`src/rtl/fetch_pipe_ctrl.sv`:
```
// fetch_pipe_ctrl
//   Control for the IF stage and the IF/ID register. Each cycle it folds the
//   memory stall, the data-hazard stall and a taken branch into one set of
//   PC / freeze / flush controls. A taken branch that arrives while memory is
//   stalled is held and replayed once memory is ready. It also keeps two
//   saturating debug counters: stall cycles and redirects.
// Ports
//   clk_i            clock, all state changes on the rising edge
//   rst_i            synchronous reset, active low
//   mem_ready_i      MEM stage ready; 0 stalls the whole pipe
//   hazard_i         data hazard from the hazard unit (level)
//   branch_taken_i   EXE resolved a taken branch this cycle
//   branch_addr_i    branch target, valid with branch_taken_i
//   pc_ld_o          PC register load enable
//   pc_sel_o         0 = PC+4, 1 = pc_target_o
//   pc_target_o      redirect address, valid when pc_sel_o = 1
//   if_freeze_o      hold the IF/ID register
//   if_flush_o       clear the IF/ID register
//   id_flush_o       clear the ID/EXE register
//   pipe_freeze_o    hold the ID/EXE, EXE/MEM and MEM/WB registers
//   stall_cnt_o      saturating count of non-BOOT cycles with pc_ld_o = 0
//   flush_cnt_o      saturating count of redirects issued
module fetch_pipe_ctrl #(
  parameter int ADDR_W      = 32,
  parameter int BOOT_CYCLES = 2,
  parameter int CNT_W       = 16
) (
  input  logic              clk_i,
  input  logic              rst_i,
  input  logic              mem_ready_i,
  input  logic              hazard_i,
  input  logic              branch_taken_i,
  input  logic [ADDR_W-1:0] branch_addr_i,
  output logic              pc_ld_o,
  output logic              pc_sel_o,
  output logic [ADDR_W-1:0] pc_target_o,
  output logic              if_freeze_o,
  output logic              if_flush_o,
  output logic              id_flush_o,
  output logic              pipe_freeze_o,
  output logic [CNT_W-1:0]  stall_cnt_o,
  output logic [CNT_W-1:0]  flush_cnt_o
);

  typedef enum logic [1:0] {BOOT = 2'd0, RUN = 2'd1, MWAIT = 2'd2} state_e;

  localparam logic [3:0]       BOOT_LAST = 4'(BOOT_CYCLES - 1);
  localparam logic [CNT_W-1:0] CNT_ONE   = {{(CNT_W-1){1'b0}}, 1'b1};

  state_e              state_q, state_d;
  logic [3:0]          boot_q, boot_d;
  logic                pend_v_q, pend_v_d;
  logic [ADDR_W-1:0]   pend_addr_q, pend_addr_d;
  logic [CNT_W-1:0]    stall_q, stall_d;
  logic [CNT_W-1:0]    flush_q, flush_d;
  logic                redirect;

  // Outputs are Mealy so a stall or redirect acts in the cycle it is seen.
  // BOOT drives constants only, so X on the inputs cannot reach the outputs.
  always_comb begin
    pc_ld_o       = 1'b1;
    pc_sel_o      = 1'b0;
    pc_target_o   = '0;
    if_freeze_o   = 1'b0;
    if_flush_o    = 1'b0;
    id_flush_o    = 1'b0;
    pipe_freeze_o = 1'b0;
    redirect      = 1'b0;
    state_d       = state_q;
    boot_d        = boot_q;
    pend_v_d      = pend_v_q;
    pend_addr_d   = pend_addr_q;
    case (state_q)
      BOOT: begin
        pc_ld_o    = 1'b0;
        if_flush_o = 1'b1;
        id_flush_o = 1'b1;
        if (boot_q >= BOOT_LAST) state_d = RUN;
        else                     boot_d  = boot_q + 4'd1;
      end
      default: begin
        state_d = RUN;
        if (!mem_ready_i) begin
          pc_ld_o       = 1'b0;
          if_freeze_o   = 1'b1;
          pipe_freeze_o = 1'b1;
          state_d       = MWAIT;
          // Latest branch seen during the stall is the one replayed.
          if (branch_taken_i) begin
            pend_v_d    = 1'b1;
            pend_addr_d = branch_addr_i;
          end
        end else if (branch_taken_i || pend_v_q) begin
          redirect    = 1'b1;
          pc_sel_o    = 1'b1;
          pc_target_o = branch_taken_i ? branch_addr_i : pend_addr_q;
          if_flush_o  = 1'b1;
          id_flush_o  = 1'b1;
          pend_v_d    = 1'b0;
        end else if (hazard_i) begin
          pc_ld_o     = 1'b0;
          if_freeze_o = 1'b1;
          id_flush_o  = 1'b1;
        end
      end
    endcase
  end

  // BOOT cycles hold pc_ld low but are deliberately not counted as stalls.
  always_comb begin
    stall_d = stall_q;
    flush_d = flush_q;
    if (state_q != BOOT && !pc_ld_o && !(&stall_q)) stall_d = stall_q + CNT_ONE;
    if (redirect && !(&flush_q))                    flush_d = flush_q + CNT_ONE;
  end

  always_ff @(posedge clk_i) begin
    if (!rst_i) begin
      state_q     <= BOOT;
      boot_q      <= '0;
      pend_v_q    <= 1'b0;
      pend_addr_q <= '0;
      stall_q     <= '0;
      flush_q     <= '0;
    end else begin
      state_q     <= state_d;
      boot_q      <= boot_d;
      pend_v_q    <= pend_v_d;
      pend_addr_q <= pend_addr_d;
      stall_q     <= stall_d;
      flush_q     <= flush_d;
    end
  end

  assign stall_cnt_o = stall_q;
  assign flush_cnt_o = flush_q;

endmodule

```
`config.mk`:
```
export PLATFORM = asap7
export DESIGN_NAME = fetch_pipe_ctrl
export DESIGN_NICKNAME = d
export VERILOG_FILES = /design/src/rtl/fetch_pipe_ctrl.sv
export SDC_FILE = /design/constraint.sdc
export NUM_CORES = 1
export LEC_CHECK = 0
export BUFFER_PORTS_ARGS = -buffer_cell BUFx3_ASAP7_75t_R
export CELL_PAD_IN_SITES_DETAIL_PLACEMENT = 0
export CELL_PAD_IN_SITES_GLOBAL_PLACEMENT = 1
export CORE_MARGIN = 1.5
export CORE_UTILIZATION = 35
export CORNER = WC
export CTS_BUF_LIST = BUFx4_ASAP7_75t_R BUFx8_ASAP7_75t_R
export DETAILED_ROUTE_END_ITERATION = 10
export PLACE_DENSITY = 0.7
export SLEW_MARGIN = 5
export SYNTH_ARGS = -nofsm -noshare
export SYNTH_HDL_FRONTEND = slang
export SYNTH_SLANG_ARGS = --single-unit
```
`constraint.sdc`:
```
# times in ps, capacitances in fF
create_clock -name clk_i -period 725 [get_ports clk_i]
set_input_delay 145 -clock clk_i [delete_from_list [all_inputs] [get_ports clk_i]]
set_output_delay 145 -clock clk_i [all_outputs]
set_load 2 [all_outputs]
```
==> results of run 1 <==
[area by class of cell]
type                    instances  share of cell area [%]
clock buffers                  13                    2.40
inverters                      43                    2.99
flip-flops and latches         71                    32.2
repair buffers                112                    15.3
multi-input cells             266                    42.5
well taps                      94                    4.26
clock inverters                 3                   0.295
[worst max-delay path: stages, from the launching register on]
cell      delay (ps)
DFFHQNx1         102
AO221x1           78
INVx1             23
BUFx3             62
OA211x2           77
BUFx3             33
[cell usage after synthesis (5+ instances only)]
| cell | count |
|---|---|
| NOR2x1 | 10 |
| OR3x1 | 14 |
| OA211x2 | 76 |
| OR4x1 | 10 |
| AND3x1 | 9 |
| BUFx2 | 95 |
| AOI21x1 | 8 |
| NAND2x1 | 74 |
| OAI21x1 | 7 |
| AND3x2 | 6 |
| OR5x1 | 5 |
| DFFHQNx1 | 71 |
| AO21x1 | 15 |
| INVx1 | 41 |
| OR2x2 | 8 |
| AND2x2 | 6 |
[sequential cells by signal, summed over array words and instances (netlist names)]
register     flops
flush_cnt_o     16
pend_v_q         1
state_q          2
stall_cnt_o     16
boot_q           4
pend_addr_q     32
[routing by layer]
metal	track usage [%]	wire length, um	part of all wire [%]	vias to the layer above
M1	-	-	-	1619
M2	13.8	520	44	2121
M3	9.74	498	42	207
M4	2.69	121	10	58
M5	2.27	53	4.4	0
M6	0	0	0	0
M7	0	0	0	-
[report_power, final]
group          total (mW)  switching [mW]  internal, mW  leakage (nW)
Sequential         0.0998         0.00304        0.0965           183
Clock              0.0620          0.0308        0.0312          28.9
Combinational      0.0325          0.0156        0.0161           719
[logic make-up after synthesis]
logic type | Yosys count | share of synthesized area (%)
and+or+nand+nor | 149 | 23.7
buffers and inverters | 144 | 16.8
AOI/OAI and AO/OA | 114 | 22.9
DFF | 71 | 35.8
xor gates and xnor gates | 3 | 0.858
[placed cells by master, fill, tap and decap left out, types with 5 or more instances in the layout]
cell type	instances
OR5x1	5
BUFx3	109
OR2x2	8
AND3x1	9
INVx1	41
AO21x1	15
OA211x2	76
OR3x1	14
BUFx4	10
NOR2x1	10
AND3x2	6
OR4x1	10
OAI21x1	7
NAND2x1	74
DFFHQNx1	71
AND2x2	6
AOI21x1	8
[per-stage QoR]
step	utilization [%]	total power [mW]
final	39.6	0.194
after detailed placement	38.6	0.136
after CTS	39.6	0.196
after floorplan	-	0.131
after global placement	38.6	0.136
after global routing	39.6	0.201
[path summary, 6_finish.rpt]
kind                                      end  slack (ps)  cells past startpoint
setup reg to reg  stall_cnt_o[7]$_SDFFE_PN0P_         252                      5
setup / recovery              pc_target_o[12]         109                      5
hold / removal         boot_q[1]$_SDFFE_PN0P_          82                      1
hold reg to reg        boot_q[1]$_SDFFE_PN0P_          82                      1
==> summary.md, run 1 <==
| Metric | Value |
|---|---|
| # H-tree levels | 3 |
| WP data required | 580 ps |
| Crit start category | flop |
| Leading area contributor after synthesis | DFFHQNx1 |
| Critical path startpoint | pend_v_q$_SDFFE_PN0P_ |
| Core area | 162 um2 |
| Fraction of layout cells with a size suffix above 1 | 46.5% |
| Std-Cell Rows | 47 |
| Worst Hold Class | reg2reg |
| Die width | 15.9 um |
| Clk slew on worst S/H paths | 34 ps |
| Post-route setup TNS | 0 ps |
| Outcome | complete, no violations |
| Vias in the first global route | 3682 |
| Top cell type's share of synthesized area | 35.8% |
| Post-synth cell types | 34 |
| PostCTS Resize Cnt | 0 |
| Leakage | 931 nW |
| Critical Path AT | 471 ps |
| Asr flop ratio synth | 0% |
| Post-route minimum period | 616 ps |
| Mapped Nets | 518 |
| Tot GR Track Use | 5.76% |
| Dpl cell area | 62.6 um2 |
| Pin count of the biggest net entering global routing | 68 |
| Clock Latency Late Sink | 92 ps |
| Final nets | 540 |
| Worst hold slack | 82.3 ps |
| Clock root buffer | BUFx4 |
| Worst vdd ir | 0.810 mV |
| Num CTS Buffers | 9 |
| Relative max-transition margin | 30.4% |
| Fillers | 845 |
| RSZ-0062 raised after global routing | false |
| Placed insts | 586 |
| Mapped Area | 57.8 um2 |
| RePlAce Congestion | 0.526 |
| DRC | 0 |
| Setup ws final | 109 ps |
| Setup bufs post-CTS | 0 |
| Worst Max-Slew Pin Slew | 223 ps |
| Sequential element share of the synthesized area | 35.8% |
| Cells after Synth | 481 |
| Setup-failing EPs final | 0 |
| Finished Layout Cells | 602 |
| Worst reg2reg startpoint | stall_cnt_o[3]$_SDFFE_PN0P_ |
| Vias post-DR | 4005 |
| WL per Instance | 1.98 um |
| # IOs | 107 |
| First-pass GRT wire length | 1860 um |
| Sequential cell area | 20.7 um2 |
| CP Class | reg2out |
| Post-CTS Hold Buffers | 0 |
| Router iterations before antenna repair | 2 |
| Post-route antenna net violation count | 0 |
| Fin. max-slew vios | 0 |
| CTS Buffer Depth | 2 |
| N_diodes | 0 |
| Power density over the cells | 3020 nW/um2 |
| Synth Warn # | 1 |
| Max Clock Skew | 6.40 ps |
| P&R area growth vs syn | 11.4% |
| First DRT Iteration DRCs | 123 |
| MaxCap Viol Count | 0 |
| Synth Flop Type | DFFHQNx1 |
| Chip height | 15.9 um |
| Design area | 64.4 um2 |
| CP Max Fanout | 35 |
| Place WS | 119 ps |
| Final hold vios | 0 |
| Fin crit share | 85.0% |
| Half-perimeter wire length after placement | 869 um |
| Number of I/O port buffers | 106 |
| Min-Delay Startpoint | boot_q[1]$_SDFFE_PN0P_ |
| Initial core utilization | 35.6% |
| CTS tree | done |
| Via density | 6.65 |
| FF+latch count, synth | 71 |
| Multi-input logic area | 27.4 um2 |
| Syn avg cell area | 0.120 um2 |
| Top cells by area, synth | DFFHQNx1 36%, OA211x2 15%, BUFx2 12% |
| Die area | 251 um2 |
| F_max | 1.62 GHz |
| Total wire length | 1190 um |
| # clock sinks | 71 |
| Crit end category | primary output |
| Total gr overflow | 0 |
(Power assumes the default switching activity.)
==> inputs of run 2 (changes only) <==
==> constraint.sdc (replaced) <==
# times in ps, capacitances in fF
create_clock -name clk_i -period 570 [get_ports clk_i]
set_input_delay 114 -clock clk_i [delete_from_list [all_inputs] [get_ports clk_i]]
set_output_delay 114 -clock clk_i [all_outputs]
set_load 2 [all_outputs]
==> run 2 against run 1 <==
Compared with the run above: non-clock buffer count down 1; clock power up 18%; via count up 0.72%; combinational power up 27%; setup slack worse by 79 ps; final cell count down 0.17%; sequential share of layout area up 0.12 points; flip-flop and latch count unchanged; highest routed layer unchanged.
==> summary.md, run 2 (synthesized netlist as in run 1, its figures left out) <==
| Metric | Value |
|---|---|
| Outcome | complete, no violations |
| Largest register by flop count | pend_addr_q |
| # H-tree levels | 3 (unchanged) |
| Setup-failing EPs final | 0 (unchanged) |
| Router iterations before antenna repair | 4 (+2) |
| Max Clock Skew | 6.39 ps (-0.0118 ps) |
| Vias post-DR | 4034 (+0.72%) |
| Fraction of layout cells with a size suffix above 1 | 46.4% (-0.11 points) |
| N_diodes | 0 (unchanged) |
| Relative max-transition margin | 37.2% (+6.9 points) |
| Crit end category | primary output |
| First DRT Iteration DRCs | 100 (-19%) |
| Die area | 251 um2 (unchanged) |
| Initial core utilization | 35.6% (unchanged) |
| Via density | 6.71 (+0.89%) |
| First-pass GRT wire length | 1870 um (+0.75%) |
| Pwr Total | 0.241 mW (+24%) |
| Pin count of the biggest net entering global routing | 67 (-1.5%) |
| Number of I/O port buffers | 106 (unchanged) |
| Final nets | 539 (-0.19%) |
| Fin. max-slew vios | 0 (unchanged) |
| Post-route minimum period | 539 ps |
| Fin crit share | 94.6% |
| # IOs | 107 (unchanged) |
| Clk slew on worst S/H paths | 35 ps (about the same) |
| Post-CTS Hold Buffers | 0 (unchanged) |
| F_max | 1.85 GHz |
| Clock root buffer | BUFx4 |
| Clock Latency Late Sink | 93 ps (about the same) |
| RSZ-0062 raised after global routing | false |
| Total wire length | 1210 um (+1.0%) |
| Crit start category | flop |
| Setup bufs post-CTS | 0 (unchanged) |
| PostCTS Resize Cnt | 0 (unchanged) |
| Leakage | 926 nW (-0.48%) |
| Worst Max-Slew Pin Slew | 201 ps (-22.0 ps) |
| Core area | 162 um2 (unchanged) |
| WP data required | 456 ps (-124 ps) |
| Worst Hold Class | in2reg |
| Tot GR Track Use | 5.79% (+0.027 points) |
| Critical Path AT | 425 ps (-45 ps) |
| Num CTS Buffers | 9 (unchanged) |
| Die width | 15.9 um (unchanged) |
| Final hold vios | 0 (unchanged) |
| DRC | 0 (unchanged) |
| Post-route setup TNS | 0 ps (unchanged) |
| CTS Buffer Depth | 2 (unchanged) |
| CTS tree | done |
| MaxCap Viol Count | 0 (unchanged) |
| Half-perimeter wire length after placement | 856 um (-1.6%) |
| # clock sinks | 71 (unchanged) |
| Total gr overflow | 0 (unchanged) |
| Chip height | 15.9 um (unchanged) |
| CP Class | reg2out |
| WL per Instance | 2.01 um (+1.2%) |
| Max reg flops | 32 (unchanged) |
| Most common cell after layout, fill and taps aside | BUFx3 |
| Power density over the cells | 3760 nW/um2 (+25%) |
| Fin util | 39.5% (-0.14 points) |
| Worst vdd ir | 0.907 mV (+12%) |
| Leading cell types in the layout, fill and taps excluded | 106 x BUFx3, 76 x OA211x2, 74 x NAND2x1 |
| Std-Cell Rows | 47 (unchanged) |
| P&R area growth vs syn | 10.9% |
| CP Max Fanout | 33 (-5.7%) |
| Vias in the first global route | 3747 (+1.8%) |
| RePlAce Congestion | 0.529 (+0.55%) |
| Post-route antenna net violation count | 0 (unchanged) |
-- run 2: path summary, 6_finish.rpt --
kind / depth (start not counted) / to / slack (ps) / start
setup / recovery: 5 / pc_target_o[18] / 31 / pend_v_q$_SDFFE_PN0P_
hold / removal: 3 / state_q[1]$_SDFFE_PN0P_ / 64 / mem_ready_i
setup reg to reg: 5 / stall_cnt_o[7]$_SDFFE_PN0P_ / 97 / stall_cnt_o[1]$_SDFFE_PN0P_
hold reg to reg: 1 / boot_q[1]$_SDFFE_PN0P_ / 81 / boot_q[1]$_SDFFE_PN0P_
-- run 2: power by group --
group | internal [mW] | switching (mW) | total, mW
Clock | 0.0333 | 0.0399 | 0.0731
Combinational | 0.0206 | 0.0200 | 0.0413
Sequential | 0.123 | 0.00386 | 0.127
Total | 0.177 | 0.0637 | 0.241
-- run 2: critical path, cell delays in order, from the launching register on --
cell and delay, ps:
DFFHQNx1 104, AO221x1 52, INVx1 28, BUFx6f 46, OA211x2 64, BUFx3 33
-- run 2: through the flow --
stage               instances  worst slack [ps]  area, um2  hold slack (ps)
finish                    601              30.5       64.1             64.1
global route              601              5.18       64.1             57.8
CTS                       601              23.4       64.1             59.4
detailed placement        585              68.4       62.6             80.1
global placement          585              64.3       62.6             79.5
floorplan                 481              79.6       57.8             75.7
-- run 2: per-layer routing --
metal  up-vias  global-route usage (%)  routed length, um
M2        2164                    14.0                537
M5           0                    2.51                 51
M4          50                    2.27                105
M6           0                       0                  0
M1        1616                       -                  -
M7           -                       0                  0
M3         204                    9.84                511
-- run 2: cell type report --
class                           instances  area (um2)
Multi-Input combinational cell        266        27.4
Clock inverter                          4       0.248
Tap cell                               94        2.74
Clock buffer                           12        1.30
Inverter                               43        1.92
Timing Repair Buffer                  111        9.83
Sequential cell                        71        20.7
Fill cell                             815        98.3
==> inputs of run 3 (changes only) <==
==> constraint.sdc (replaced) <==
# times in ps, capacitances in fF
create_clock -name clk_i -period 630 [get_ports clk_i]
set_input_delay 126 -clock clk_i [delete_from_list [all_inputs] [get_ports clk_i]]
set_output_delay 126 -clock clk_i [all_outputs]
set_load 2 [all_outputs]
==> run 3 against run 2 <==
Compared with the run above: setup slack improved by 14 ps; combinational power decreased by 10%; core utilization about the same; clock power decreased by 11%; sequential power decreased by 9%; largest power group unchanged; highest routed layer unchanged.
==> summary.md, run 3 (synthesized netlist as in run 1, its figures left out) <==
| Metric | Value |
|---|---|
| CP Class | reg2out |
| Clock Latency Late Sink | 92 ps (about the same) |
| Leading cell types in the layout, fill and taps excluded | 108 x BUFx3, 76 x OA211x2, 74 x NAND2x1 |
| Core area | 162 um2 (unchanged) |
| Vias post-DR | 3997 (-0.92%) |
| Global Route M3 Usage | 10.5% (+0.64 points) |
| Critical Path AT | 459 ps (+34 ps) |
| Std-Cell Rows | 47 (unchanged) |
| Total wire length | 1200 um (-0.58%) |
| Setup-failing EPs final | 0 (unchanged) |
| CTS Buffer Depth | 2 (unchanged) |
| Clk slew on worst S/H paths | 35 ps (about the same) |
| Outcome | complete, no violations |
| # clock sinks | 71 (unchanged) |
| CP Max Fanout | 35 (+6.1%) |
| DRC | 0 (unchanged) |
| Max Clock Skew | 6.83 ps (+0.439 ps) |
| First-pass GRT wire length | 1880 um (+0.21%) |
| GR Layer Usage M4 | 2.28% (+0.016 points) |
| Worst reg2reg startpoint | flush_cnt_o[3]$_SDFFE_PN0P_ |
| Fin crit share | 92.9% |
| Crit start category | flop |
| Max reg flops | 32 (unchanged) |
| Placed insts | 586 (+0.17%) |
| F_max | 1.71 GHz |
| Vias in the first global route | 3785 (+1.0%) |
| RSZ-0062 raised after global routing | false |
| Min-Delay Startpoint | mem_ready_i |
| N_diodes | 0 (unchanged) |
| Num CTS Buffers | 9 (unchanged) |
| Final hold vios | 0 (unchanged) |
| Relative max-transition margin | 34.8% (-2.5 points) |
| P&R area growth vs syn | 11.0% (about the same) |
| WL per Instance | 1.99 um (-0.75%) |
| Setup bufs post-CTS | 0 (unchanged) |
| Most common cell after layout, fill and taps aside | BUFx3 |
| # H-tree levels | 3 (unchanged) |
| Post-route antenna net violation count | 0 (unchanged) |
| RePlAce Congestion | 0.525 (-0.74%) |
| Post-CTS Hold Buffers | 0 (unchanged) |
| Number of I/O port buffers | 106 (unchanged) |
| Fin. max-slew vios | 0 (unchanged) |
| Pin count of the biggest net entering global routing | 68 (+1.5%) |
| WP data required | 504 ps (+48 ps) |
| Leakage | 926 nW (about the same) |
| Power density over the cells | 3380 nW/um2 (-10%) |
| Chip height | 15.9 um (unchanged) |
| Die width | 15.9 um (unchanged) |
| MaxCap Viol Count | 0 (unchanged) |
| Worst vdd ir | 0.939 mV (+3.5%) |
| Die area | 251 um2 (unchanged) |
| Crit end category | primary output |
| Clock root buffer | BUFx4 |
| Critical path startpoint | pend_v_q$_SDFFE_PN0P_ |
| First DRT Iteration DRCs | 81 (-19%) |
| Finished Layout Cells | 602 (+0.17%) |
| Final nets | 540 (+0.19%) |
| Half-perimeter wire length after placement | 862 um (+0.76%) |
| Worst Max-Slew Pin Slew | 209 ps (+7.89 ps) |
| Initial core utilization | 35.6% (unchanged) |
| # IOs | 107 (unchanged) |
| Router iterations before antenna repair | 4 (unchanged) |
| M2 Use GR | 13.4% (-0.54 points) |
| CTS tree | done |
| Gr busiest metal | M2 |
| Fraction of layout cells with a size suffix above 1 | 46.7% (+0.30 points) |
| Tot GR Track Use | 5.80% (about the same) |
| Worst Hold Class | in2reg |
| Post-route setup TNS | 0 ps (unchanged) |
| Via density | 6.64 (-1.1%) |
| Post-route minimum period | 585 ps |
| Total gr overflow | 0 (unchanged) |
| Largest register by flop count | pend_addr_q |
run 3: final cells by class:
class                   count  area (um2)
clock inverters             6       0.423
multi-input cells         266        27.4
fillers                   821        98.2
repair buffers            112        9.89
inverters                  43        1.92
flip-flops and latches     71        20.7
clock buffers              10        1.09
well taps                  94        2.74
run 3: repair_timing:
item / in CTS / in global routing
setup endpoints to repair: 0 / 1
resized for setup: 0 / 1
endpoints found under the hold margin: 0 / 0
run 3: metrics by stage:
step | worst slack (ps) | total power, mW | utilization (%) | hold WS, ps | instance area [um2]
detailed placement | 60.5 | 0.156 | 38.6 | 80.0 | 62.6
floorplan | 116 | 0.150 | - | 75.7 | 57.8
finish | 44.5 | 0.217 | 39.5 | 75.5 | 64.2
CTS | 22.2 | 0.219 | 39.5 | 70.8 | 64.2
global placement | 66.0 | 0.156 | 38.6 | 79.9 | 62.6
global route | 17.6 | 0.224 | 39.5 | 69.6 | 64.2
run 3: critical path, stage by stage (launching register included):
cell      delay [ps]
DFFHQNx1         103
AO221x2           70
INVx1             19
BUFx3             61
OA211x2           78
BUFx3             33
run 3: path summary, 6_finish.rpt:
check | end | slack (ps) | cells after the start
max reg2reg | flush_cnt_o[11]$_SDFFE_PN0P_ | 157 | 5
min | state_q[1]$_SDFFE_PN0P_ | 76 | 3
max | pc_target_o[18] | 45 | 5
min reg2reg | boot_q[2]$_SDFFE_PN0P_ | 81 | 1
run 3: metal layers:
layer / routed length [um] / vias up
M7: 0 / -
M2: 522 / 2099
M4: 113 / 53
M1: - / 1619
M3: 510 / 226
M5: 53 / 0
M6: 0 / 0
run 3: power by group:
part	internal (mW)	switching (mW)	total (mW)
clock network	0.0270	0.0378	0.0649
logic	0.0185	0.0179	0.0371
registers	0.111	0.00351	0.115
